<file path="src/rtl/scg_param_pkg.sv">
// Shared types for the parametrised SDRAM subroutine command generator:
// command/opcode/state encodings and the beat-count helper.
package scg_param_pkg;

  typedef enum logic [3:0] {
    CMD_NOP       = 4'd0,
    CMD_ACT       = 4'd1,
    CMD_RDAP      = 4'd2,
    CMD_WRAP      = 4'd3,
    CMD_PALL      = 4'd4,
    CMD_AREF      = 4'd5,
    CMD_SREF      = 4'd6,
    CMD_MRS       = 4'd7,
    CMD_MRS_BURST = 4'd8
  } cmd_t;

  typedef enum logic [2:0] {
    OP_READY     = 3'd0,
    OP_INIT      = 3'd1,
    OP_SELF_REF  = 3'd2,
    OP_AUTO_REF  = 3'd3,
    OP_SINGLE_RD = 3'd4,
    OP_BURST_RD  = 3'd5,
    OP_SINGLE_WR = 3'd6,
    OP_BURST_WR  = 3'd7
  } opcode_t;

  typedef enum logic [4:0] {
    S_IDLE, S_INIT_WAIT, S_PALL, S_TRP, S_AREF, S_TRFC, S_MRS, S_TMRD,
    S_ACT, S_TRCD, S_RD, S_WR, S_DATA, S_RECOV, S_SREF, S_SREF_HOLD,
    S_XSR, S_DONE
  } state_t;

  // Burst opcodes only run multi-beat when burst mode was latched.
  function automatic int unsigned beats(opcode_t op, logic mode, int unsigned burst_len);
    if (mode && (op == OP_BURST_RD || op == OP_BURST_WR)) return burst_len;
    return 1;
  endfunction

  function automatic logic is_write(opcode_t op);
    return (op == OP_SINGLE_WR) || (op == OP_BURST_WR);
  endfunction

endpackage

</file>
<file path="src/rtl/scg_timer.sv">
// Shared interval timer: loadable down-counter that holds at zero.
module scg_timer #(
  parameter int unsigned CNT_W = 16
) (
  input  logic             clk,
  input  logic             n_rst,
  input  logic             load,
  input  logic [CNT_W-1:0] load_val,
  output logic [CNT_W-1:0] count,
  output logic             zero
);

  always_ff @(posedge clk or negedge n_rst) begin
    if (!n_rst)              count <= '0;
    else if (load)           count <= load_val;
    else if (count != '0)    count <= count - 1'b1;
  end

  assign zero = (count == '0);

endmodule

</file>
<file path="src/rtl/scg_param.sv">
// SDRAM subroutine command generator: one FSM plus a shared interval timer
// expand a controller opcode into its full SDRAM command sequence.
module scg_param
  import scg_param_pkg::*;
#(
  parameter int unsigned INIT_CYCLES    = 14286,
  parameter int unsigned INIT_REFRESHES = 2,
  parameter int unsigned T_RP           = 2,
  parameter int unsigned T_RCD          = 2,
  parameter int unsigned T_RFC          = 7,
  parameter int unsigned T_MRD          = 2,
  parameter int unsigned T_WR           = 2,
  parameter int unsigned T_XSR          = 8,
  parameter int unsigned CAS_LAT        = 2,
  parameter int unsigned BURST_LEN      = 4,
  parameter int unsigned CNT_W          = 16
) (
  input  logic       clk,
  input  logic       n_rst,
  input  logic       mode,
  input  logic [2:0] opcode,
  output logic       idle,
  output logic       done,
  output logic       chip,
  output logic [3:0] command
);

  state_t           state, nxt, after_trp, after_trfc;
  opcode_t          op_q;
  logic             mode_q;
  cmd_t             cmd_nxt;
  logic             load, tmr_zero, accept, wr, last_beat;
  logic [CNT_W-1:0] load_val, tmr_cnt, tmr_nxt;
  logic [CNT_W-1:0] beat_cnt, beat_tgt, ref_cnt, recov_len;

  scg_timer #(.CNT_W(CNT_W)) u_timer (
    .clk      (clk),
    .n_rst    (n_rst),
    .load     (load),
    .load_val (load_val),
    .count    (tmr_cnt),
    .zero     (tmr_zero)
  );

  assign accept    = (state == S_IDLE || state == S_DONE) && (opcode != 3'd0);
  assign wr        = is_write(op_q);
  assign beat_tgt  = CNT_W'(beats(op_q, mode_q, BURST_LEN));
  assign last_beat = chip && (beat_cnt == beat_tgt - 1'b1);
  assign recov_len = wr ? CNT_W'(T_WR + T_RP) : CNT_W'(T_RP);
  // Timer value seen in the next cycle; lets chip be registered off the timer.
  assign tmr_nxt   = load ? load_val : (tmr_zero ? '0 : tmr_cnt - 1'b1);

  always_comb begin
    after_trp  = S_AREF;
    after_trfc = S_DONE;
    if (op_q == OP_SELF_REF)
      after_trp = S_SREF;
    else if (op_q == OP_INIT && ref_cnt >= CNT_W'(INIT_REFRESHES))
      after_trp = S_MRS;
    if (op_q == OP_INIT)
      after_trfc = (ref_cnt >= CNT_W'(INIT_REFRESHES)) ? S_MRS : S_AREF;
  end

  // Wait states of length n load n-1; a zero-length wait is skipped outright.
  always_comb begin
    nxt      = state;
    load     = 1'b0;
    load_val = '0;
    case (state)
      S_IDLE, S_DONE: begin
        nxt = S_IDLE;
        if (accept) begin
          case (opcode_t'(opcode))
            OP_INIT: begin
              if (INIT_CYCLES > 0) begin
                nxt = S_INIT_WAIT; load = 1'b1; load_val = CNT_W'(INIT_CYCLES - 1);
              end else nxt = S_PALL;
            end
            OP_SELF_REF, OP_AUTO_REF: nxt = S_PALL;
            default:                  nxt = S_ACT;
          endcase
        end
      end
      S_INIT_WAIT: if (tmr_zero) nxt = S_PALL;
      S_PALL: begin
        if (T_RP > 1) begin
          nxt = S_TRP; load = 1'b1; load_val = CNT_W'(T_RP - 2);
        end else nxt = after_trp;
      end
      S_TRP: if (tmr_zero) nxt = after_trp;
      S_AREF: begin
        if (T_RFC > 1) begin
          nxt = S_TRFC; load = 1'b1; load_val = CNT_W'(T_RFC - 2);
        end else nxt = after_trfc;
      end
      S_TRFC: if (tmr_zero) nxt = after_trfc;
      S_MRS: begin
        if (T_MRD > 1) begin
          nxt = S_TMRD; load = 1'b1; load_val = CNT_W'(T_MRD - 2);
        end else nxt = S_DONE;
      end
      S_TMRD: if (tmr_zero) nxt = S_DONE;
      S_ACT: begin
        if (T_RCD > 1) begin
          nxt = S_TRCD; load = 1'b1; load_val = CNT_W'(T_RCD - 2);
        end else nxt = wr ? S_WR : S_RD;
      end
      S_TRCD: if (tmr_zero) nxt = wr ? S_WR : S_RD;
      S_RD: begin
        nxt = S_DATA; load = 1'b1; load_val = CNT_W'(CAS_LAT - 1);
      end
      S_WR, S_DATA: begin
        if (last_beat) begin
          if (recov_len != '0) begin
            nxt = S_RECOV; load = 1'b1; load_val = recov_len - 1'b1;
          end else nxt = S_DONE;
        end else if (state == S_WR) begin
          nxt = S_DATA; load = 1'b1;
        end
      end
      S_RECOV: if (tmr_zero) nxt = S_DONE;
      S_SREF:  nxt = S_SREF_HOLD;
      S_SREF_HOLD: begin
        if (opcode_t'(opcode) != OP_SELF_REF) begin
          if (T_XSR > 0) begin
            nxt = S_XSR; load = 1'b1; load_val = CNT_W'(T_XSR - 1);
          end else nxt = S_DONE;
        end
      end
      S_XSR:   if (tmr_zero) nxt = S_DONE;
      default: nxt = S_IDLE;
    endcase
  end

  always_comb begin
    case (nxt)
      S_PALL:  cmd_nxt = CMD_PALL;
      S_AREF:  cmd_nxt = CMD_AREF;
      S_MRS:   cmd_nxt = mode_q ? CMD_MRS_BURST : CMD_MRS;
      S_ACT:   cmd_nxt = CMD_ACT;
      S_RD:    cmd_nxt = CMD_RDAP;
      S_WR:    cmd_nxt = CMD_WRAP;
      S_SREF:  cmd_nxt = CMD_SREF;
      default: cmd_nxt = CMD_NOP;
    endcase
  end

  always_ff @(posedge clk or negedge n_rst) begin
    if (!n_rst) begin
      state    <= S_IDLE;
      op_q     <= OP_READY;
      mode_q   <= 1'b0;
      command  <= CMD_NOP;
      chip     <= 1'b0;
      done     <= 1'b0;
      idle     <= 1'b1;
      beat_cnt <= '0;
      ref_cnt  <= '0;
    end else begin
      state   <= nxt;
      command <= cmd_nxt;
      chip    <= (nxt == S_WR) || (nxt == S_DATA && tmr_nxt == '0);
      done    <= (nxt == S_DONE);
      idle    <= (nxt == S_IDLE) || (nxt == S_DONE);
      if (accept) begin
        op_q   <= opcode_t'(opcode);
        mode_q <= mode;
      end
      if (nxt == S_IDLE || nxt == S_DONE) begin
        beat_cnt <= '0;
        ref_cnt  <= '0;
      end else begin
        if (chip && beat_cnt != beat_tgt)
          beat_cnt <= beat_cnt + 1'b1;
        if (nxt == S_AREF && ref_cnt != CNT_W'(INIT_REFRESHES))
          ref_cnt <= ref_cnt + 1'b1;
      end
    end
  end

endmodule

</file>
<file path="config.mk">
export PLATFORM = asap7
export DESIGN_NAME = scg_param
export DESIGN_NICKNAME = d
export VERILOG_FILES = /design/src/rtl/scg_param_pkg.sv /design/src/rtl/scg_timer.sv /design/src/rtl/scg_param.sv
export SDC_FILE = /design/constraint.sdc
export NUM_CORES = 1
export LEC_CHECK = 0
export ABC_AREA = 1
export BUFFER_PORTS_ARGS = -buffer_cell BUFx2_ASAP7_75t_R
export CAP_MARGIN = 10
export CORE_ASPECT_RATIO = 2
export CORE_MARGIN = 1
export CORE_UTILIZATION = 65
export CORNER = BC
export DETAILED_ROUTE_END_ITERATION = 10
export PLACE_DENSITY = 0.83
export SLEW_MARGIN = 20
export SYNTH_ARGS = -nofsm -noshare
export SYNTH_HDL_FRONTEND = slang
export SYNTH_SLANG_ARGS = --single-unit
</file>
<file path="constraint.sdc">
# times in ps, capacitances in fF
create_clock -name clk -period 460 [get_ports clk]
set_input_delay 23 -clock clk [delete_from_list [all_inputs] [get_ports clk]]
set_output_delay 23 -clock clk [all_outputs]
set_load 1 [all_outputs]
</file>
<file path="asap7_excerpts/config.mk">
# From asap7/config.mk (excerpt)
# The design's config.mk overrides what is set with ?=.
export DONT_USE_CELLS          = *x1p*_ASAP7* *xp*_ASAP7*
export DONT_USE_CELLS          += SDF* ICG*
export MIN_ROUTING_LAYER       ?= M2
export MIN_CLK_ROUTING_LAYER   ?= M4
export MAX_ROUTING_LAYER       ?= M7
</file>
<file path="asap7_excerpts/tech.lef">
# From asap7/lef/asap7_tech_1x_201209.lef (excerpt)
LAYER M2
  TYPE ROUTING ;
  DIRECTION HORIZONTAL ;
  WIDTH 0.018 ;
  PITCH 0.045 0.036 ;
END M2
LAYER M3
  TYPE ROUTING ;
  DIRECTION VERTICAL ;
  PITCH 0.036 ;
  WIDTH 0.018 ;
END M3
LAYER M4
  TYPE ROUTING ;
  DIRECTION HORIZONTAL ;
  PITCH 0.048 ;
  WIDTH 0.024 ;
END M4
LAYER M5
  TYPE ROUTING ;
  DIRECTION VERTICAL ;
  PITCH 0.048 ;
  WIDTH 0.024 ;
END M5
LAYER M6
  TYPE ROUTING ;
  DIRECTION HORIZONTAL ;
  PITCH 0.064 ;
  WIDTH 0.032 ;
END M6
LAYER M7
  TYPE ROUTING ;
  DIRECTION VERTICAL ;
  PITCH 0.064 ;
  WIDTH 0.032 ;
  TYPE ROUTING ;
  DIRECTION VERTICAL ;
END M7
# From asap7/lef/asap7sc7p5t_28_R_1x_220121a.lef (excerpt)
SITE asap7sc7p5t
  CLASS CORE ;
  SIZE 0.054 BY 0.270 ;
END asap7sc7p5t
</file>
<file path="asap7_excerpts/setRC.tcl">
# From asap7/setRC.tcl (excerpt)
# kohm/um and fF/um, for estimates until the routed wires are extracted.
set_layer_rc -layer M2 -resistance 4.62311E-02 -capacitance 1.84542E-01
set_layer_rc -layer M3 -resistance 3.63251E-02 -capacitance 1.53955E-01
set_layer_rc -layer M4 -resistance 2.03083E-02 -capacitance 1.89434E-01
set_layer_rc -layer M5 -resistance 1.93005E-02 -capacitance 1.71593E-01
set_layer_rc -layer M6 -resistance 1.18619E-02 -capacitance 1.76146E-01
set_layer_rc -layer M7 -resistance 1.25311E-02 -capacitance 1.47030E-01
set_wire_rc -signal -resistance 3.23151E-02 -capacitance 1.73323E-01
set_wire_rc -clock -resistance 5.13971E-02 -capacitance 1.44549E-01
</file>
<file path="asap7_excerpts/cells.lib">
/* Parts of the Liberty data used for synthesis and timing (excerpt, values as in the source).
   Cells: for some kinds of gate, the type with the most instances after synthesis of the first run.
   It also covers part of the worst setup path after synthesis of the first run. Some of that path's
   arcs have their delay table, with only the index points near the path's slews and loads. Units
   and nominal conditions, the same in each file, are given once. Everything else is left out. */
/* asap7/lib/NLDM/asap7sc7p5t_AO_RVT_FF_nldm_211120.lib.gz */
library (asap7sc7p5t_AO_RVT_FF_nldm_211120) {
  delay_model : table_lookup;
  capacitive_load_unit (1,ff);
  leakage_power_unit : "1pW";
  time_unit : "1ps";
  voltage_unit : "1V";
  input_threshold_pct_fall : 50;
  input_threshold_pct_rise : 50;
  nom_temperature : 0;
  nom_voltage : 0.77;
  output_threshold_pct_fall : 50;
  output_threshold_pct_rise : 50;
  slew_lower_threshold_pct_fall : 10;
  slew_lower_threshold_pct_rise : 10;
  slew_upper_threshold_pct_fall : 90;
  slew_upper_threshold_pct_rise : 90;
  operating_conditions (PVT_0P77V_0C) {
    process : 1;
    temperature : 0;
    voltage : 0.77;
  }
  lu_table_template (delay_template_7x7_x1) {
    variable_1 : input_net_transition;
    variable_2 : total_output_net_capacitance;
  }
  cell (AOI21x1_ASAP7_75t_R) {
    area : 0.11664;
    leakage_power () {
      value : 80.7926;
    }
    pin (Y) {
      direction : output;
      function : "(!A1 * !B) + (!A2 * !B)";
      max_capacitance : 23.04;
      timing () {
        related_pin : "A2";
        timing_sense : negative_unate;
        timing_type : combinational;
        cell_rise (delay_template_7x7_x1) {
          index_1 ("10, 20");
          index_2 ("2.88, 5.76");
          values ( \
            "14.3608, 21.6687", \
            "16.7629, 24.143" \
          );
        }
      }
    }
    pin (A1) {
      direction : input;
      capacitance : 1.23979;
    }
    pin (A2) {
      direction : input;
      capacitance : 1.08977;
    }
    pin (B) {
      direction : input;
      capacitance : 1.24162;
    }
  }
}
/* asap7/lib/NLDM/asap7sc7p5t_INVBUF_RVT_FF_nldm_220122.lib.gz */
library (asap7sc7p5t_INVBUF_RVT_FF_nldm_211120) {
  lu_table_template (delay_template_7x7_x1) {
    variable_1 : input_net_transition;
    variable_2 : total_output_net_capacitance;
  }
  cell (BUFx6f_ASAP7_75t_R) {
    area : 0.1458;
    pin (Y) {
      direction : output;
      function : "A";
      max_capacitance : 184.32;
      timing () {
        related_pin : "A";
        timing_sense : positive_unate;
        timing_type : combinational;
        cell_rise (delay_template_7x7_x1) {
          index_1 ("10, 20, 40");
          index_2 ("5.76, 11.52");
          values ( \
            "14.4453, 17.3573", \
            "17.0001, 19.9247", \
            "20.5212, 23.5191" \
          );
        }
      }
    }
    pin (A) {
      direction : input;
      capacitance : 1.33316;
    }
  }
  cell (INVx1_ASAP7_75t_R) {
    area : 0.04374;
    leakage_power () {
      value : 32.6162;
    }
    pin (Y) {
      direction : output;
      function : "!A";
      max_capacitance : 46.08;
    }
    pin (A) {
      direction : input;
      capacitance : 0.683716;
    }
  }
  cell (INVx4_ASAP7_75t_R) {
    area : 0.08748;
    pin (Y) {
      direction : output;
      function : "!A";
      max_capacitance : 184.32;
      timing () {
        related_pin : "A";
        timing_sense : negative_unate;
        timing_type : combinational;
        cell_rise (delay_template_7x7_x1) {
          index_1 ("20, 40, 80");
          index_2 ("5.76, 11.52, 23.04");
          values ( \
            "11.3592, 15.9754, 23.7326", \
            "15.041, 21.2557, 30.6438", \
            "20.26, 28.5078, 41.0482" \
          );
        }
      }
    }
    pin (A) {
      direction : input;
      capacitance : 2.5933;
    }
  }
}
/* asap7/lib/NLDM/asap7sc7p5t_SIMPLE_RVT_FF_nldm_211120.lib.gz */
library (asap7sc7p5t_SIMPLE_RVT_FF_nldm_250407) {
  lu_table_template (delay_template_7x7) {
    variable_1 : input_net_transition;
    variable_2 : total_output_net_capacitance;
  }
  cell (NAND2x1_ASAP7_75t_R) {
    area : 0.08748;
    cell_leakage_power : 73.0228;
    leakage_power () {
      value : 73.0228;
    }
    pin (Y) {
      direction : output;
      function : "(!A) + (!B)";
      max_capacitance : 46.08;
    }
    pin (A) {
      direction : input;
      capacitance : 1.07898;
    }
    pin (B) {
      direction : input;
      capacitance : 1.08055;
    }
  }
  cell (NAND2x2_ASAP7_75t_R) {
    area : 0.1458;
    pin (Y) {
      direction : output;
      function : "(!A) + (!B)";
      max_capacitance : 92.16;
      timing () {
        related_pin : "A";
        timing_sense : negative_unate;
        timing_type : combinational;
        cell_rise (delay_template_7x7) {
          index_1 ("20, 40");
          index_2 ("5.76, 11.52");
          values ( \
            "18.7669, 26.515", \
            "24.8643, 33.517" \
          );
        }
      }
    }
    pin (A) {
      direction : input;
      capacitance : 2.09909;
    }
    pin (B) {
      direction : input;
      capacitance : 2.22176;
    }
  }
  cell (NOR2x1_ASAP7_75t_R) {
    area : 0.08748;
    cell_leakage_power : 45.8729;
    leakage_power () {
      value : 45.8729;
    }
    pin (Y) {
      direction : output;
      function : "(!A * !B)";
      max_capacitance : 46.08;
    }
    pin (A) {
      direction : input;
      capacitance : 1.08944;
    }
    pin (B) {
      direction : input;
      capacitance : 1.10419;
    }
  }
  cell (NOR2x2_ASAP7_75t_R) {
    area : 0.1458;
    pin (Y) {
      direction : output;
      function : "(!A * !B)";
      max_capacitance : 92.16;
      timing () {
        related_pin : "B";
        timing_sense : negative_unate;
        timing_type : combinational;
        cell_fall (delay_template_7x7) {
          index_1 ("20, 40");
          index_2 ("2.88, 5.76, 11.52");
          values ( \
            "11.553, 15.7468, 22.679", \
            "14.6501, 20.1329, 28.7236" \
          );
        }
      }
    }
    pin (A) {
      direction : input;
      capacitance : 2.10831;
    }
    pin (B) {
      direction : input;
      capacitance : 2.22658;
    }
  }
}
/* asap7/lib/NLDM/asap7sc7p5t_SEQ_RVT_FF_nldm_220123.lib */
library (asap7sc7p5t_SEQ_RVT_FF_nldm_220123) {
  lu_table_template (delay_template_7x7) {
    variable_1 : input_net_transition;
    variable_2 : total_output_net_capacitance;
  }
  cell (DFFASRHQNx1_ASAP7_75t_R) {
    area : 0.37908;
    leakage_power () {
      value : 190.671;
    }
    pin (QN) {
      direction : output;
      function : "IQN";
      max_capacitance : 46.08;
      timing () {
        related_pin : "CLK";
        timing_sense : non_unate;
        timing_type : rising_edge;
        cell_rise (delay_template_7x7) {
          index_1 ("5, 10");
          index_2 ("5.76, 11.52");
          values ( \
            "55.9834, 72.4464", \
            "57.5094, 74.0094" \
          );
        }
      }
    }
    pin (CLK) {
      direction : input;
      capacitance : 0.503152;
    }
    pin (D) {
      direction : input;
      capacitance : 0.623429;
    }
    pin (RESETN) {
      direction : input;
      capacitance : 0.802909;
    }
    pin (SETN) {
      direction : input;
      capacitance : 1.16446;
    }
    ff (IQN,IQNN) {
      clear : "!SETN";
      clocked_on : "CLK";
      next_state : "!D";
      preset : "!RESETN";
    }
  }
}
</file>
# Cells and area after synthesis of the first run, for the excerpt's cell types

Cells by type:

| cell type        | number | area (µm²) |
|---|---|---|
| INVx1            | 92     | 4.024 |
| NAND2x1          | 89     | 7.786 |
| NOR2x1           | 88     | 7.698 |
| DFFASRHQNx1      | 64     | 24.261 |
| AOI21x1          | 35     | 4.082 |
| NOR2x2           | 20     | 2.916 |
| NAND2x2          | 13     | 1.895 |
| BUFx6f           | 6      | 0.875 |
| INVx4            | 2      | 0.175 |
| other types (27) | 172    | 20.791 |
| total            | 581    | 74.504 |

# Worst setup path after synthesis of the first run, arc by arc

Ideal clock, no wire load.

Path type: reg2reg
Clock arrival at the launching flip-flop: 0.0 ps

Arcs:

| cell type   | timing arc | edge in and out | input transition (ps) | fanout | output load (fF) | cell delay (ps) | arrival at the output (ps) |
|---|---|---|---|---|---|---|---|
| DFFASRHQNx1 | CLK -> QN  | rise -> rise    | 0.0                   | 5      | 8.26             | 61.6            | 61.6 |
| NAND2x2     | B -> Y     | rise -> fall    | 58.0                  | 5      | 6.27             | 20.3            | 81.9 |
| NOR2x1      | B -> Y     | fall -> rise    | 27.5                  | 2      | 1.64             | 13.8            | 95.7 |
| NAND2x1     | B -> Y     | rise -> fall    | 17.9                  | 3      | 3.26             | 14.1            | 109.7 |
| AOI21x1     | A2 -> Y    | fall -> rise    | 19.4                  | 3      | 3.47             | 18.1            | 127.9 |
| NAND2x2     | B -> Y     | rise -> fall    | 26.5                  | 4      | 5.99             | 15.4            | 143.3 |
| INVx4       | A -> Y     | fall -> rise    | 20.6                  | 8      | 7.11             | 12.6            | 155.8 |
| NOR2x2      | A -> Y     | rise -> fall    | 15.7                  | 1      | 1.42             | 9.7             | 165.6 |
| NAND3x1     | A -> Y     | fall -> rise    | 10.2                  | 1      | 2.23             | 13.1            | 178.7 |
| NOR2x2      | B -> Y     | rise -> fall    | 24.0                  | 5      | 7.72             | 19.1            | 197.8 |
| NAND2x2     | A -> Y     | fall -> rise    | 24.7                  | 4      | 6.15             | 20.7            | 218.5 |
| NOR2x2      | B -> Y     | rise -> fall    | 26.5                  | 5      | 6.15             | 17.7            | 236.2 |
| NAND2x2     | B -> Y     | fall -> rise    | 22.0                  | 4      | 4.57             | 16.1            | 252.3 |
| BUFx6f      | A -> Y     | rise -> rise    | 20.0                  | 10     | 10.79            | 19.5            | 271.8 |
| OAI21x1     | A2 -> Y    | rise -> fall    | 14.4                  | 1      | 2.22             | 11.0            | 282.8 |
| NOR2x2      | B -> Y     | fall -> rise    | 16.2                  | 1      | 0.62             | 7.1             | 289.9 |

Arrival time: 289.9 ps
Data required time: 445.1 ps
Setup slack: 155.2 ps

==> results.rst, run 1 <==
.. list-table::
   :header-rows: 1

   * - Metric
     - Value
   * - Pwr per Cell Area
     - 16900 mW/mm^2
   * - Instance count after placement with tap cells included
     - 756
   * - M2 Routed Length
     - 374 um
   * - Pin count of the biggest net entering global routing
     - 65
   * - Layout overhead on the synthesized area
     - 11.5%
   * - Required time of the critical path
     - 492 ps
   * - Endpoints failing setup
     - 0
   * - Placeable core region
     - 111 sq um
   * - Post-layout instance count excluding filler cells
     - 780
   * - Data arrival time of the worst path
     - 410 ps
   * - Final hold viol count
     - 0
   * - Crit path capture type
     - flop
   * - Diodes inserted
     - 0
   * - Multi-input logic area
     - 44.3 sq um
   * - Pleak
     - 43.0 nW
   * - Number of optimization iterations in the first detailed-route pass
     - 3
   * - Cell Rows
     - 55
   * - Status
     - completed
   * - Maximum level of the CTS H-tree
     - 3
   * - Worst stage delay on the critical path
     - 81 ps
   * - GRT Residual Overflow
     - 0
   * - Clock input transition at the sequential cells of the worst setup and hold paths
     - 17 ps
   * - DRT antenna net count
     - 0
   * - Cell with the most instances on the worst path
     - NAND2x1_ASAP7_75t_R
   * - Total wire length
     - 1280 um
   * - Starting Density
     - 66.8%
   * - Height of the die
     - 17.1 um
   * - Class of the most critical setup path
     - flop to flop
   * - Number of design-rule violations left by the first detailed-router iteration
     - 70
   * - CP max-delay cell
     - DFFASRHQNx1_ASAP7_75t_R
   * - Final HPWL from detailed placement
     - 1010 um
   * - Worst rel slew slack
     - 67.4%
   * - Crit path cell chain
     - NAND2x2 -> NOR2x2 -> NAND2x1 -> NAND2x1 -> NAND2x1 -> INVx1 -> NAND2x1 -> NAND3x1 -> NOR2x2 -> NOR2x2 -> AOI21x1 -> BUFx3 -> INVx2 -> AOI211x1
   * - Worst slew pin tran
     - 104 ps
   * - Share of the synthesized area in the top cell type
     - 32.6%
   * - M4 GRT Util
     - 2.25%
   * - Part of the Yosys area used for sequential elements
     - 32.6%
   * - Hold buffer count at cts
     - 2
   * - Setup crit start kind
     - flop
   * - Horizontal die dimension
     - 9.57 um
   * - Clock insertion delay at the later pin of the skew report
     - 46 ps
   * - Most Crowded Layer GR
     - M3
   * - Final net count
     - 671
   * - Area leader, netlist
     - DFFASRHQNx1_ASAP7_75t_R
   * - I/O pin cnt
     - 13
   * - Fraction of layout instances using a drive strength above 1
     - 19.3%
   * - Setup repair after global routing missed its margin
     - false
   * - Setup TNS Final
     - 0 ps
   * - CP bufs+invs
     - 3
   * - Detail Route M4 WL
     - 75 um
   * - Setup WS pre-CTS
     - 89.8 ps
   * - Post-synthesis register bit count
     - 64
   * - TritonCTS clock tree
     - done
   * - Power Total
     - 1.41 mW
   * - CTS Root Buffer Type
     - BUFx4_ASAP7_75t_R
   * - Number of max-slew violations in the final report
     - 0
   * - Post-synthesis instance area
     - 74.5 sq um
   * - Clock Skew
     - 3.28 ps
   * - Post-synth cell types
     - 36
   * - Number of CTS-inserted buffers
     - 9
   * - CP top delay family
     - simple AND/OR/NAND/NOR gates
   * - Final critical-path required period
     - 378 ps
   * - Wire per inst
     - 1.64 um
   * - Max-cap check violation count
     - 0
   * - Number of sinks on the clock net
     - 64
   * - Weighted congestion at the end of routability-driven global placement
     - 0.621
   * - Setup slack after layout
     - 81.6 ps
   * - Upper clock frequency limit
     - 2.64 GHz
   * - End of the worst register-to-register path
     - beat_cnt[6]$_DFFE_PN0P_
   * - Final cycle utilization of the critical path
     - 82.3%
   * - Total number of vias
     - 4803
   * - M3 global-route usage
     - 24.7%
   * - Ys Warns
     - 1
   * - M3 WL post-DR
     - 800 um
   * - Count of buffers added by post-CTS timing repair for setup
     - 0
   * - Average cell area after synthesis
     - 0.128 sq um
   * - Highest net fanout along the worst path
     - 31
   * - Fillcell total
     - 602
   * - Number of global-route vias before repair
     - 4689
   * - Instance count of the mapped netlist
     - 581
   * - Global-route track usage on M2
     - 17.6%
   * - Kind of path behind the tightest hold check
     - input pin to asynchronous set/reset pin
   * - Drt drc
     - 0
   * - Global Route Usage Sum
     - 9.98%
   * - Vias per Instance
     - 6.16
   * - Max VDD drop
     - 7.13 mV
   * - Register-to-register path setup slack
     - 82 ps
   * - Number of buffers on the longest clock path
     - 2
   * - Storage cell area
     - 24.3 sq um
   * - Number of buffers inserted by port buffering
     - 12
   * - Area contributors post-synth
     - DFFASRHQNx1_ASAP7_75t_R 33%, NAND2x1_ASAP7_75t_R 10%, NOR2x1_ASAP7_75t_R 10%
   * - Cts repair resizes
     - 0
   * - Worst reg2reg path depth
     - 14
   * - Global-route wire length before repair
     - 2100 um
   * - Die footprint
     - 164 sq um
   * - Startpoint of the lowest-slack register-to-register path
     - state[4]$_DFF_PN0_
==> kinds of logic after synthesis <==
group | share of synthesized area [%]
buffers and inverters | 7.89
DFF | 32.6
and+or+nand+nor | 42.4
AOI/OAI and AO/OA | 14.0
xor gates and xnor gates | 3.01
other | 0.0587
==> metal layers <==
metal,vias to the layer above,part of all wire [%]
M4,32,5.9
M1,1916,-
M3,218,62
M2,2637,29
M7,-,0
M6,0,0
M5,0,2.4
==> power breakdown <==
group	switching [mW]	internal, mW	total [mW]
Clock	0.0745	0.0970	0.171
Sequential	0.0670	0.210	0.277
Combinational	0.634	0.323	0.957
Total	0.775	0.630	1.41
==> stage by stage <==
stage	utilization, %	instance area [sq um]	hold slack, ps
5_1_grt	74.5	83.1	4.87
2_1_floorplan	-	77.3	-2.79
6_report	74.5	83.1	6.90
3_5_place_dp	71.9	80.1	39.3
3_3_place_gp	71.9	80.1	38.8
4_1_cts	73.7	82.2	1.05
==> worst register-to-register path, stage delays in order, from the launching register on <==
cell and delay (ps):
DFFASRHQNx1_ASAP7_75t_R 81, NAND2x2_ASAP7_75t_R 38, NOR2x2_ASAP7_75t_R 20, NAND2x1_ASAP7_75t_R 21
NAND2x1_ASAP7_75t_R 13, NAND2x1_ASAP7_75t_R 19, INVx1_ASAP7_75t_R 10, NAND2x1_ASAP7_75t_R 15
NAND3x1_ASAP7_75t_R 13, NOR2x2_ASAP7_75t_R 20, NOR2x2_ASAP7_75t_R 12, AOI21x1_ASAP7_75t_R 10
BUFx3_ASAP7_75t_R 44, INVx2_ASAP7_75t_R 35, AOI211x1_ASAP7_75t_R 14
==> area by class of cell <==
cell class                      count  share of cell area [%]
Clock buffer                       15                    2.19
Clock inverter                      1                   0.105
Inverter                           98                    5.37
Multi-Input combinational cell    406                    53.3
Sequential cell                    64                    29.2
Tap cell                          110                    3.86
Tie cell                           64                    3.37
Timing Repair Buffer               22                    2.56
==> synthesized netlist by cell type <==
cell                      n
NOR3x2_ASAP7_75t_R        1
NOR2x2_ASAP7_75t_R       20
AOI21x1_ASAP7_75t_R      35
OR3x1_ASAP7_75t_R         2
AOI211x1_ASAP7_75t_R      1
AND2x4_ASAP7_75t_R        1
XNOR2x2_ASAP7_75t_R       5
AND5x1_ASAP7_75t_R        2
NOR3x1_ASAP7_75t_R       10
OA211x2_ASAP7_75t_R       2
INVx4_ASAP7_75t_R         2
AND4x1_ASAP7_75t_R        3
OAI22x1_ASAP7_75t_R       2
OR4x1_ASAP7_75t_R         4
AND3x1_ASAP7_75t_R       21
BUFx4f_ASAP7_75t_R        1
INVx2_ASAP7_75t_R         2
NAND2x1_ASAP7_75t_R      89
NOR2x1_ASAP7_75t_R       88
OR2x2_ASAP7_75t_R         3
AO21x1_ASAP7_75t_R       11
BUFx3_ASAP7_75t_R         4
NAND3x1_ASAP7_75t_R      16
AOI22x1_ASAP7_75t_R       3
AND3x4_ASAP7_75t_R        9
XOR2x2_ASAP7_75t_R        9
INVx3_ASAP7_75t_R         2
NAND2x2_ASAP7_75t_R      13
OA21x2_ASAP7_75t_R        3
DFFASRHQNx1_ASAP7_75t_R  64
INVx1_ASAP7_75t_R        92
AND2x2_ASAP7_75t_R       19
TIEHIx1_ASAP7_75t_R       1
BUFx2_ASAP7_75t_R         1
OAI21x1_ASAP7_75t_R      34
BUFx6f_ASAP7_75t_R        6
==> layout by cell type, fill, tap and decap left out, types with 5 or more instances in the layout <==
master,n
AND2x2_ASAP7_75t_R,19
AND3x1_ASAP7_75t_R,21
AND3x4_ASAP7_75t_R,9
AO21x1_ASAP7_75t_R,11
AOI21x1_ASAP7_75t_R,35
BUFx2_ASAP7_75t_R,20
BUFx4_ASAP7_75t_R,9
DFFASRHQNx1_ASAP7_75t_R,64
INVx1_ASAP7_75t_R,92
NAND2x1_ASAP7_75t_R,89
NAND2x2_ASAP7_75t_R,13
NAND3x1_ASAP7_75t_R,16
NOR2x1_ASAP7_75t_R,88
NOR2x2_ASAP7_75t_R,20
NOR3x1_ASAP7_75t_R,10
OAI21x1_ASAP7_75t_R,34
TIEHIx1_ASAP7_75t_R,64
XNOR2x2_ASAP7_75t_R,5
XOR2x2_ASAP7_75t_R,9
==> sequential cells by signal, summed over array words and instances, names as in the netlist <==
name	count
ref_cnt	16
done	1
u_timer.count	16
beat_cnt	16
chip	1
op_q	3
mode_q	1
idle	1
command	4
state	5
==> worst max-delay path by stage <==
stage | from | end | depth (start not counted)
2_1_floorplan | state[2]$_DFF_PN0_ | ref_cnt[10]$_DFFE_PN0P_ | 15
3_3_place_gp | state[4]$_DFF_PN0_ | beat_cnt[6]$_DFFE_PN0P_ | 14
3_5_place_dp | state[4]$_DFF_PN0_ | beat_cnt[6]$_DFFE_PN0P_ | 14
4_1_cts | state[4]$_DFF_PN0_ | beat_cnt[6]$_DFFE_PN0P_ | 14
5_1_grt | state[4]$_DFF_PN0_ | beat_cnt[6]$_DFFE_PN0P_ | 14
6_report | state[4]$_DFF_PN0_ | beat_cnt[6]$_DFFE_PN0P_ | 14
Power figures use the tool's default switching activity.
==> run 2, diff against run 1 <==
--- a/config.mk
+++ b/config.mk
@@ -5,15 +5,15 @@
 export SDC_FILE = /design/constraint.sdc
 export NUM_CORES = 1
 export LEC_CHECK = 0
-export ABC_AREA = 1
+export ABC_AREA = 0
 export BUFFER_PORTS_ARGS = -buffer_cell BUFx2_ASAP7_75t_R
 export CAP_MARGIN = 10
 export CORE_ASPECT_RATIO = 2
 export CORE_MARGIN = 1
-export CORE_UTILIZATION = 65
+export CORE_UTILIZATION = 57
 export CORNER = BC
 export DETAILED_ROUTE_END_ITERATION = 10
-export PLACE_DENSITY = 0.83
+export PLACE_DENSITY = 0.77
 export SLEW_MARGIN = 20
 export SYNTH_ARGS = -nofsm -noshare
 export SYNTH_HDL_FRONTEND = slang
==> constraint.sdc (replaced) <==
# times in ps, capacitances in fF
create_clock -name clk -period 320 [get_ports clk]
set_input_delay 16 -clock clk [delete_from_list [all_inputs] [get_ports clk]]
set_output_delay 16 -clock clk [all_outputs]
set_load 1 [all_outputs]
==> run 2 against run 1 <==
  * Sequential cell count is the same
  * Final area shrank 9.1%
  * Synthesized area down 13%
  * Total power is 21% higher
  * Non-clock buffer count up 37
  * Hold slack worse by 2.5 ps
  * Clock power grew 50%
  * Sequential share of layout area up 2.9 points
  * Fmax up 19%
  * Die area is 0.64% lower
==> results.rst, run 2 <==
.. list-table::
   :header-rows: 1

   * - Metric
     - Value
   * - Area contributors post-synth
     - DFFASRHQNx1_ASAP7_75t_R 37%, AND3x4_ASAP7_75t_R 7.6%, NAND2x1_ASAP7_75t_R 5.7%
   * - Final critical-path required period
     - 317 ps (-61.1 ps)
   * - Post-synthesis register bit count
     - 64 (unchanged)
   * - Share of the synthesized area in the top cell type
     - 37.4% (+4.9 points)
   * - List of most frequent post-synthesis cells
     - 64 x DFFASRHQNx1_ASAP7_75t_R, 42 x NAND2x1_ASAP7_75t_R, 32 x INVx1_ASAP7_75t_R
   * - Global-route wire length before repair
     - 2140 um (+1.8%)
   * - Number of max-slew violations in the final report
     - 0 (unchanged)
   * - M2 Routed Length
     - 345 um (-7.8%)
   * - Crit path cell chain
     - BUFx6f -> BUFx2 -> OR3x1 -> OR4x1 -> AND5x1 -> OR3x1 -> AND3x4 -> INVx5 -> OR5x1 -> OA21x2 -> BUFx10 -> AND3x4
   * - Total wire length
     - 1380 um (+7.4%)
   * - Total number of vias
     - 4660 (-3.0%)
   * - Part of the Yosys area used for sequential elements
     - 37.4% (+4.9 points)
   * - Top routing layer in use
     - M5
   * - Number of buffers on the longest clock path
     - 2 (unchanged)
   * - End of the worst register-to-register path
     - beat_cnt[10]$_DFFE_PN0P_
   * - Fraction of layout instances using a drive strength above 1
     - 35.2% (+16 points)
   * - Highest net fanout along the worst path
     - 21 (-32%)
   * - Post-synth cell types
     - 48 (+33%)
   * - CP bufs+invs
     - 4 (+1)
   * - Weighted congestion at the end of routability-driven global placement
     - 0.600 (-3.4%)
   * - Most used flip-flop cell after synthesis
     - DFFASRHQNx1_ASAP7_75t_R
   * - Max VDD drop
     - 8.64 mV (+21%)
   * - Cell Rows
     - 55 (unchanged)
   * - Clock Skew
     - 2.92 ps (-0.361 ps)
   * - Class of the most critical setup path
     - flop to flop
   * - M3 WL post-DR
     - 812 um (+1.5%)
   * - Diodes inserted
     - 0 (unchanged)
   * - Upper clock frequency limit
     - 3.15 GHz (+19%)
   * - GRT Residual Overflow
     - 0 (unchanged)
   * - Pleak
     - 42.0 nW (-2.2%)
   * - Ys Warns
     - 1 (unchanged)
   * - Final cycle utilization of the critical path
     - 99.2% (+17 points)
   * - Instance count of the mapped netlist
     - 434 (-25%)
   * - Global Route Usage Sum
     - 10.8% (+0.79 points)
   * - Max-cap check violation count
     - 0 (unchanged)
   * - Maximum level of the CTS H-tree
     - 3 (unchanged)
   * - Placeable core region
     - 111 sq um (unchanged)
   * - Die footprint
     - 163 sq um (-0.64%)
   * - Switching fraction of total power
     - 45.5% (-9.7 points)
   * - Final HPWL from detailed placement
     - 1070 um (+5.8%)
   * - Internal power contribution
     - 0.929 mW (+47%)
   * - Endpoints failing setup
     - 0 (unchanged)
   * - Hold worst-path end
     - mode_q$_DFFE_PN0P_
   * - Height of the die
     - 17.1 um (-0.34%)
   * - Proportion of register bits with asynchronous set or reset after synthesis
     - 100% (unchanged)
   * - Startpoint of the lowest-slack register-to-register path
     - state[3]$_DFF_PN0_
   * - Horizontal die dimension
     - 9.54 um (-0.30%)
   * - Wire per inst
     - 2.07 um (+26%)
   * - Required time of the critical path
     - 353 ps (-139 ps)
   * - Min-Delay Path Depth
     - 4
   * - Setup TNS Final
     - 0 ps (unchanged)
   * - Pin count of the biggest net entering global routing
     - 37 (-43%)
   * - Setup repair after global routing missed its margin
     - false
   * - Number of global-route vias before repair
     - 4457 (-4.9%)
   * - Detail Route M4 WL
     - 93 um (+24%)
   * - Crit path capture type
     - flop
   * - Status
     - completed
   * - Final hold viol count
     - 0 (unchanged)
   * - Register-to-register path setup slack
     - 3 ps (-79 ps)
   * - Worst reg2reg path depth
     - 12 (-2)
   * - CP max-delay cell
     - DFFASRHQNx1_ASAP7_75t_R
   * - Biggest registers after layout
     - beat_cnt (16), ref_cnt (16), u_timer.count (16)
   * - Most instantiated library cell after synthesis
     - DFFASRHQNx1_ASAP7_75t_R
   * - Final net count
     - 555 (-17%)
   * - Combinational cell fraction of total power
     - 64.3% (-3.8 points)
   * - CTS Root Buffer Type
     - BUFx4_ASAP7_75t_R
   * - Number of CTS-inserted buffers
     - 9 (unchanged)
   * - Launch point of the worst hold path
     - mode
   * - Worst rel slew slack
     - 69.2% (+1.8 points)
   * - Number of design-rule violations left by the first detailed-router iteration
     - 78 (+11%)
   * - Area leader, netlist
     - DFFASRHQNx1_ASAP7_75t_R
   * - I/O pin cnt
     - 13 (unchanged)
   * - Kind of path behind the tightest hold check
     - input pin to flop
   * - Number of sinks on the clock net
     - 64 (unchanged)
   * - Starting Density
     - 58.2% (-8.7 points)
   * - Drt drc
     - 0 (unchanged)
   * - TritonCTS clock tree
     - done
   * - Fillcell total
     - 576 (-4.3%)
   * - Sequential share of power
     - 20.7% (+1.0 points)
   * - Clock input transition at the sequential cells of the worst setup and hold paths
     - 17 ps (about the same)
   * - Clock power share
     - 15.0% (+2.8 points)
   * - Post-synthesis instance area
     - 64.8 sq um (-13%)
   * - Pwr per Cell Area
     - 22600 mW/mm^2 (+33%)
   * - Worst slew pin tran
     - 98.4 ps (-5.84 ps)
   * - Number of buffers inserted by port buffering
     - 12 (unchanged)
   * - Average cell area after synthesis
     - 0.149 sq um (+17%)
   * - Layout overhead on the synthesized area
     - 16.5%
   * - Clock insertion delay at the later pin of the skew report
     - 47 ps (about the same)
   * - Vias per Instance
     - 7.02 (+14%)
   * - CP top delay family
     - simple AND/OR/NAND/NOR gates
   * - Setup crit start kind
     - flop
   * - Data arrival time of the worst path
     - 350 ps (-60 ps)
   * - Worst stage delay on the critical path
     - 50 ps (-31 ps)
   * - Number of optimization iterations in the first detailed-route pass
     - 3 (unchanged)
   * - Commonest cells after routing, fill and taps aside
     - 64 x DFFASRHQNx1_ASAP7_75t_R, 64 x TIEHIx1_ASAP7_75t_R, 42 x NAND2x1_ASAP7_75t_R
   * - Total net switching power
     - 0.775 mW (about the same)
   * - Power Total
     - 1.70 mW (+21%)
   * - DRT antenna net count
     - 0 (unchanged)
[run 2: cell types whose count changed after synthesis, moves of 11 or more]
cell	delta
AO21x1_ASAP7_75t_R	+11
AND3x4_ASAP7_75t_R	+15
NAND3x1_ASAP7_75t_R	-15
AND4x1_ASAP7_75t_R	+15
OR3x1_ASAP7_75t_R	+19
NAND2x1_ASAP7_75t_R	-47
INVx1_ASAP7_75t_R	-60
AOI21x1_ASAP7_75t_R	-28
OAI21x1_ASAP7_75t_R	-28
NOR2x1_ASAP7_75t_R	-77
NAND2x2_ASAP7_75t_R	-12
NOR2x2_ASAP7_75t_R	-18
[run 2: repair_timing]
action                     4_1_cts  5_1_grt
setup endpoints to repair        0       26
hold endpoints to repair        32        0
gates resized for setup          0        5
setup buffers                    0        7
hold buffers                    11        0
[run 2: final cells by class]
class / count / area, sq um / share of cell area (%)
Clock buffer: 13 / 1.69 / 2.24
Tie cell: 64 / 2.80 / 3.71
Clock inverter: 3 / 0.248 / 0.328
Sequential cell: 64 / 24.3 / 32.1
Multi-Input combinational cell: 314 / 36.3 / 48.0
Tap cell: 110 / 3.21 / 4.25
Timing Repair Buffer: 59 / 5.22 / 6.91
Inverter: 37 / 1.82 / 2.41
[run 2: power by group through the flow]
stage | sequential, mW | clock (mW) | combinational (mW)
6_report | 0.353 | 0.256 | 1.10
3_5_place_dp | 0.360 | 0 | 1.04
2_1_floorplan | 0.361 | 0 | 0.966
3_3_place_gp | 0.358 | 0 | 1.04
5_1_grt | 0.356 | 0.264 | 1.13
4_1_cts | 0.354 | 0.257 | 1.05
[run 2: through the flow]
| stage | hold slack [ps] | setup WS (ps) | cell area [sq um] | util [%] | cells |
|---|---|---|---|---|---|
| global placement | 31.1 | 7.68 | 72.0 | 64.6 | 630 |
| floorplan | -9.79 | 18.0 | 67.6 | - | 497 |
| detailed placement | 31.4 | 4.54 | 72.0 | 64.6 | 630 |
| global route | 2.85 | 0.554 | 75.5 | 67.8 | 664 |
| finish | 4.38 | 2.72 | 75.5 | 67.8 | 664 |
| CTS | 3.14 | 0.870 | 74.8 | 67.1 | 657 |
[run 2: cell families after synthesis]
group	synth area share (%)
AOI/OAI and AO/OA	14.6
xor gates and xnor gates	5.24
buffers and inverters	6.57
DFF	37.4
other	0.0675
and+or+nand+nor	36.1
[run 2: how the worst max path moves through the flow]
stage                                  startpoint                  endpoint  depth (start not counted)
after floorplan           beat_cnt[2]$_DFFE_PN0P_  beat_cnt[15]$_DFFE_PN0P_                          8
after global placement         state[3]$_DFF_PN0_   beat_cnt[5]$_DFFE_PN0P_                         11
after detailed placement       state[3]$_DFF_PN0_   beat_cnt[6]$_DFFE_PN0P_                         11
after CTS                      state[3]$_DFF_PN0_   beat_cnt[6]$_DFFE_PN0P_                         11
after global routing          op_q[2]$_DFFE_PN0P_   beat_cnt[5]$_DFFE_PN0P_                         10
final                          state[3]$_DFF_PN0_  beat_cnt[10]$_DFFE_PN0P_                         12
[run 2: tightest hold or removal path, cell delays in order]
cell                delay, ps
BUFx2_ASAP7_75t_R          10
BUFx2_ASAP7_75t_R          12
BUFx2_ASAP7_75t_R          12
AO21x1_ASAP7_75t_R         14
[run 2: routing by layer]
layer  track usage, %  vias to the layer above
M7                  0                        -
M6                  0                        0
M5               7.19                        0
M4               2.33                       71
M3               25.9                      307
M2               16.5                     2568
M1                  -                     1714
==> run 3, diff against run 2 <==
--- a/config.mk
+++ b/config.mk
@@ -13,8 +13,10 @@
 export CORE_UTILIZATION = 57
 export CORNER = BC
 export DETAILED_ROUTE_END_ITERATION = 10
+export GPL_TIMING_DRIVEN = 0
 export PLACE_DENSITY = 0.77
 export SLEW_MARGIN = 20
 export SYNTH_ARGS = -nofsm -noshare
 export SYNTH_HDL_FRONTEND = slang
 export SYNTH_SLANG_ARGS = --single-unit
+export TNS_END_PERCENT = 20
==> run 3 against run 2 <==
  * The flow now finishes with violations (negative hold slack)
  * Critical path depth increased by 1
  * Count of clock-buffer cells in the layout fell by 1
  * Sequential share of layout area shrank 0.55 points
  * Critical endpoint is now beat_cnt[13]$_DFFE_PN0P_
  * Combinational power rose by 13%
  * Clock skew rose by 0.57 ps
  * Global-route usage shrank 0.40 points
  * First-iteration DRC count is 42% higher
  * Hold slack got worse by 9.9 ps
  * Total power grew 8.4%
  * Via count is 0.86% lower
  * Wire length shrank 2.0%
  * Utilization increased by 1.2 points
==> results.rst, run 3 (synthesis results as in run 2) <==
.. list-table::
   :header-rows: 1

   * - Metric
     - Value
   * - Vias per Instance
     - 6.92 (-1.5%)
   * - Starting Density
     - 58.2% (unchanged)
   * - GRT Residual Overflow
     - 0 (unchanged)
   * - Violations in the final reports
     - negative hold slack
   * - Total wire length
     - 1350 um (-2.0%)
   * - Upper clock frequency limit
     - 3.15 GHz (-0.16%)
   * - Number of buffers inserted by port buffering
     - 10 (-2)
   * - Data arrival time of the worst path
     - 351 ps (about the same)
   * - Worst rel slew slack
     - 18.5% (-51 points)
   * - Utilization after layout
     - 68.9% (+1.2 points)
   * - Maximum level of the CTS H-tree
     - 3 (unchanged)
   * - Max-cap check violation count
     - 0 (unchanged)
   * - Wire per inst
     - 2.02 um (-2.6%)
   * - Clock insertion delay at the later pin of the skew report
     - 47 ps (about the same)
   * - Startpoint of the lowest-slack register-to-register path
     - state[3]$_DFF_PN0_
   * - Layout overhead on the synthesized area
     - 18.5%
   * - Register-to-register path setup slack
     - 2 ps (about the same)
   * - Placeable core region
     - 111 sq um (unchanged)
   * - Crit path capture type
     - flop
   * - Endpoints failing setup
     - 0 (unchanged)
   * - Final-layout worst hold slack
     - -5.54 ps (-9.92 ps)
   * - Fraction of layout instances using a drive strength above 1
     - 35.5% (+0.29 points)
   * - DRT antenna net count
     - 0 (unchanged)
   * - Final HPWL from detailed placement
     - 1020 um (-4.5%)
   * - Final cycle utilization of the critical path
     - 99.3% (+0.16 points)
   * - Final hold viol count
     - 4 (+4)
   * - Status
     - complete, but fails checks
   * - Commonest cells after routing, fill and taps aside
     - 64 x DFFASRHQNx1_ASAP7_75t_R, 64 x TIEHIx1_ASAP7_75t_R, 41 x NAND2x1_ASAP7_75t_R
   * - Final net count
     - 560 (+0.90%)
   * - Number of sinks on the clock net
     - 64 (unchanged)
   * - Global Route Usage Sum
     - 10.4% (-0.40 points)
   * - Kind of path behind the tightest hold check
     - input pin to asynchronous set/reset pin
   * - Number of buffers on the longest clock path
     - 2 (unchanged)
   * - Startpoint of the most critical setup path
     - state[3]$_DFF_PN0_
   * - Clock Skew
     - 3.49 ps (+0.571 ps)
   * - Required time of the critical path
     - 353 ps (about the same)
   * - Cell Rows
     - 55 (unchanged)
   * - I/O pin cnt
     - 13 (unchanged)
   * - Pin count of the biggest net entering global routing
     - 65 (+76%)
   * - Max VDD drop
     - 5.58 mV (-35%)
   * - Number of CTS-inserted buffers
     - 9 (unchanged)
   * - CTS Root Buffer Type
     - BUFx4_ASAP7_75t_R
   * - Highest net fanout along the worst path
     - 10 (-52%)
   * - Horizontal die dimension
     - 9.54 um (unchanged)
   * - Setup TNS Final
     - 0 ps (unchanged)
   * - Number of global-route vias before repair
     - 4309 (-3.3%)
   * - Fillcell total
     - 578 (+0.35%)
   * - Drt drc
     - 0 (unchanged)
   * - Worst slew pin tran
     - 261 ps (+162 ps)
   * - Biggest registers after layout
     - beat_cnt (16), ref_cnt (16), u_timer.count (16)
   * - Pwr per Cell Area
     - 24000 mW/mm^2 (+6.6%)
   * - Final critical-path required period
     - 318 ps (+0.510 ps)
   * - Die footprint
     - 163 sq um (unchanged)
   * - Setup crit start kind
     - flop
   * - Setup repair after global routing missed its margin
     - true
   * - Global-route wire length before repair
     - 2080 um (-2.4%)
   * - Total number of vias
     - 4620 (-0.86%)
   * - Clock input transition at the sequential cells of the worst setup and hold paths
     - 17 ps (about the same)
   * - TritonCTS clock tree
     - done
   * - Number of optimization iterations in the first detailed-route pass
     - 3 (unchanged)
   * - Number of design-rule violations left by the first detailed-router iteration
     - 111 (+42%)
   * - Pleak
     - 44.5 nW (+5.9%)
   * - Height of the die
     - 17.1 um (unchanged)
   * - Number of max-slew violations in the final report
     - 0 (unchanged)
   * - Class of the most critical setup path
     - flop to flop
   * - Diodes inserted
     - 0 (unchanged)
   * - Weighted congestion at the end of routability-driven global placement
     - 0.605 (+0.80%)
## run 3: routing by layer
layer	up-vias	wire [um]	global-route usage [%]
M7	-	0	0
M6	0	0	0
M5	0	74	4.90
M4	69	63	1.77
M3	234	850	26.6
M2	2593	360	16.1
M1	1724	-	-
## run 3: power by group
part	leakage (nW)	total, mW	internal, mW	switching (mW)
registers	6.65	0.353	0.297	0.0561
clock network	1.57	0.252	0.136	0.116
logic	36.3	1.24	0.609	0.634
total	44.5	1.85	1.04	0.806
## run 3: worst paths after layout
kind,end,depth (start not counted)
worst max-delay path,beat_cnt[13]$_DFFE_PN0P_,13
worst min-delay path,u_timer.count[9]$_DFFE_PN0P_,1
worst max register to register,beat_cnt[13]$_DFFE_PN0P_,13
worst min register to register,u_timer.count[15]$_DFFE_PN0P_,2
max in group asynchronous,idle$_DFF_PN1_,1
min in group clk,mode_q$_DFFE_PN0P_,4
## run 3: through the flow
stage | setup WS, ps | cell area [sq um] | power, mW | instances
3_5_place_dp | -2.36 | 71.5 | 1.46 | 617
5_1_grt | -1.95 | 76.9 | 1.90 | 668
3_3_place_gp | -2.71 | 71.5 | 1.45 | 617
6_report | 2.21 | 76.9 | 1.85 | 668
4_1_cts | 0.292 | 74.2 | 1.72 | 641
2_1_floorplan | 18.0 | 67.6 | 1.33 | 497
## run 3: critical path: stages (launching register included)
cell	delay, ps
DFFASRHQNx1_ASAP7_75t_R	43
BUFx6f_ASAP7_75t_R	16
BUFx12f_ASAP7_75t_R	16
INVx4_ASAP7_75t_R	9
OR4x1_ASAP7_75t_R	38
OA211x2_ASAP7_75t_R	32
OR3x1_ASAP7_75t_R	22
AND3x4_ASAP7_75t_R	20
INVx3_ASAP7_75t_R	8
OR5x1_ASAP7_75t_R	17
OA21x2_ASAP7_75t_R	22
BUFx6f_ASAP7_75t_R	17
BUFx12f_ASAP7_75t_R	15
AND3x4_ASAP7_75t_R	19
## run 3: layout make-up
class | instances | area, sq um | share of cell area (%)
clock inverters | 3 | 0.262 | 0.341
clock buffers | 12 | 1.62 | 2.11
tie cells | 64 | 2.80 | 3.64
well taps | 110 | 3.21 | 4.17
multi-input cells | 314 | 36.3 | 47.3
inverters | 37 | 1.79 | 2.33
flip-flops and latches | 64 | 24.3 | 31.6
plain buffers | 18 | 2.60 | 3.38
repair buffers | 46 | 3.98 | 5.18
## run 3: what timing repair did
item	4_1_cts	5_1_grt
endpoints found under the setup margin	30	30
hold buffers	6	0
setup buffers	3	25
hold endpoints to repair	5	0
pin swaps	0	6
resized for setup	0	5
gates cloned	0	2
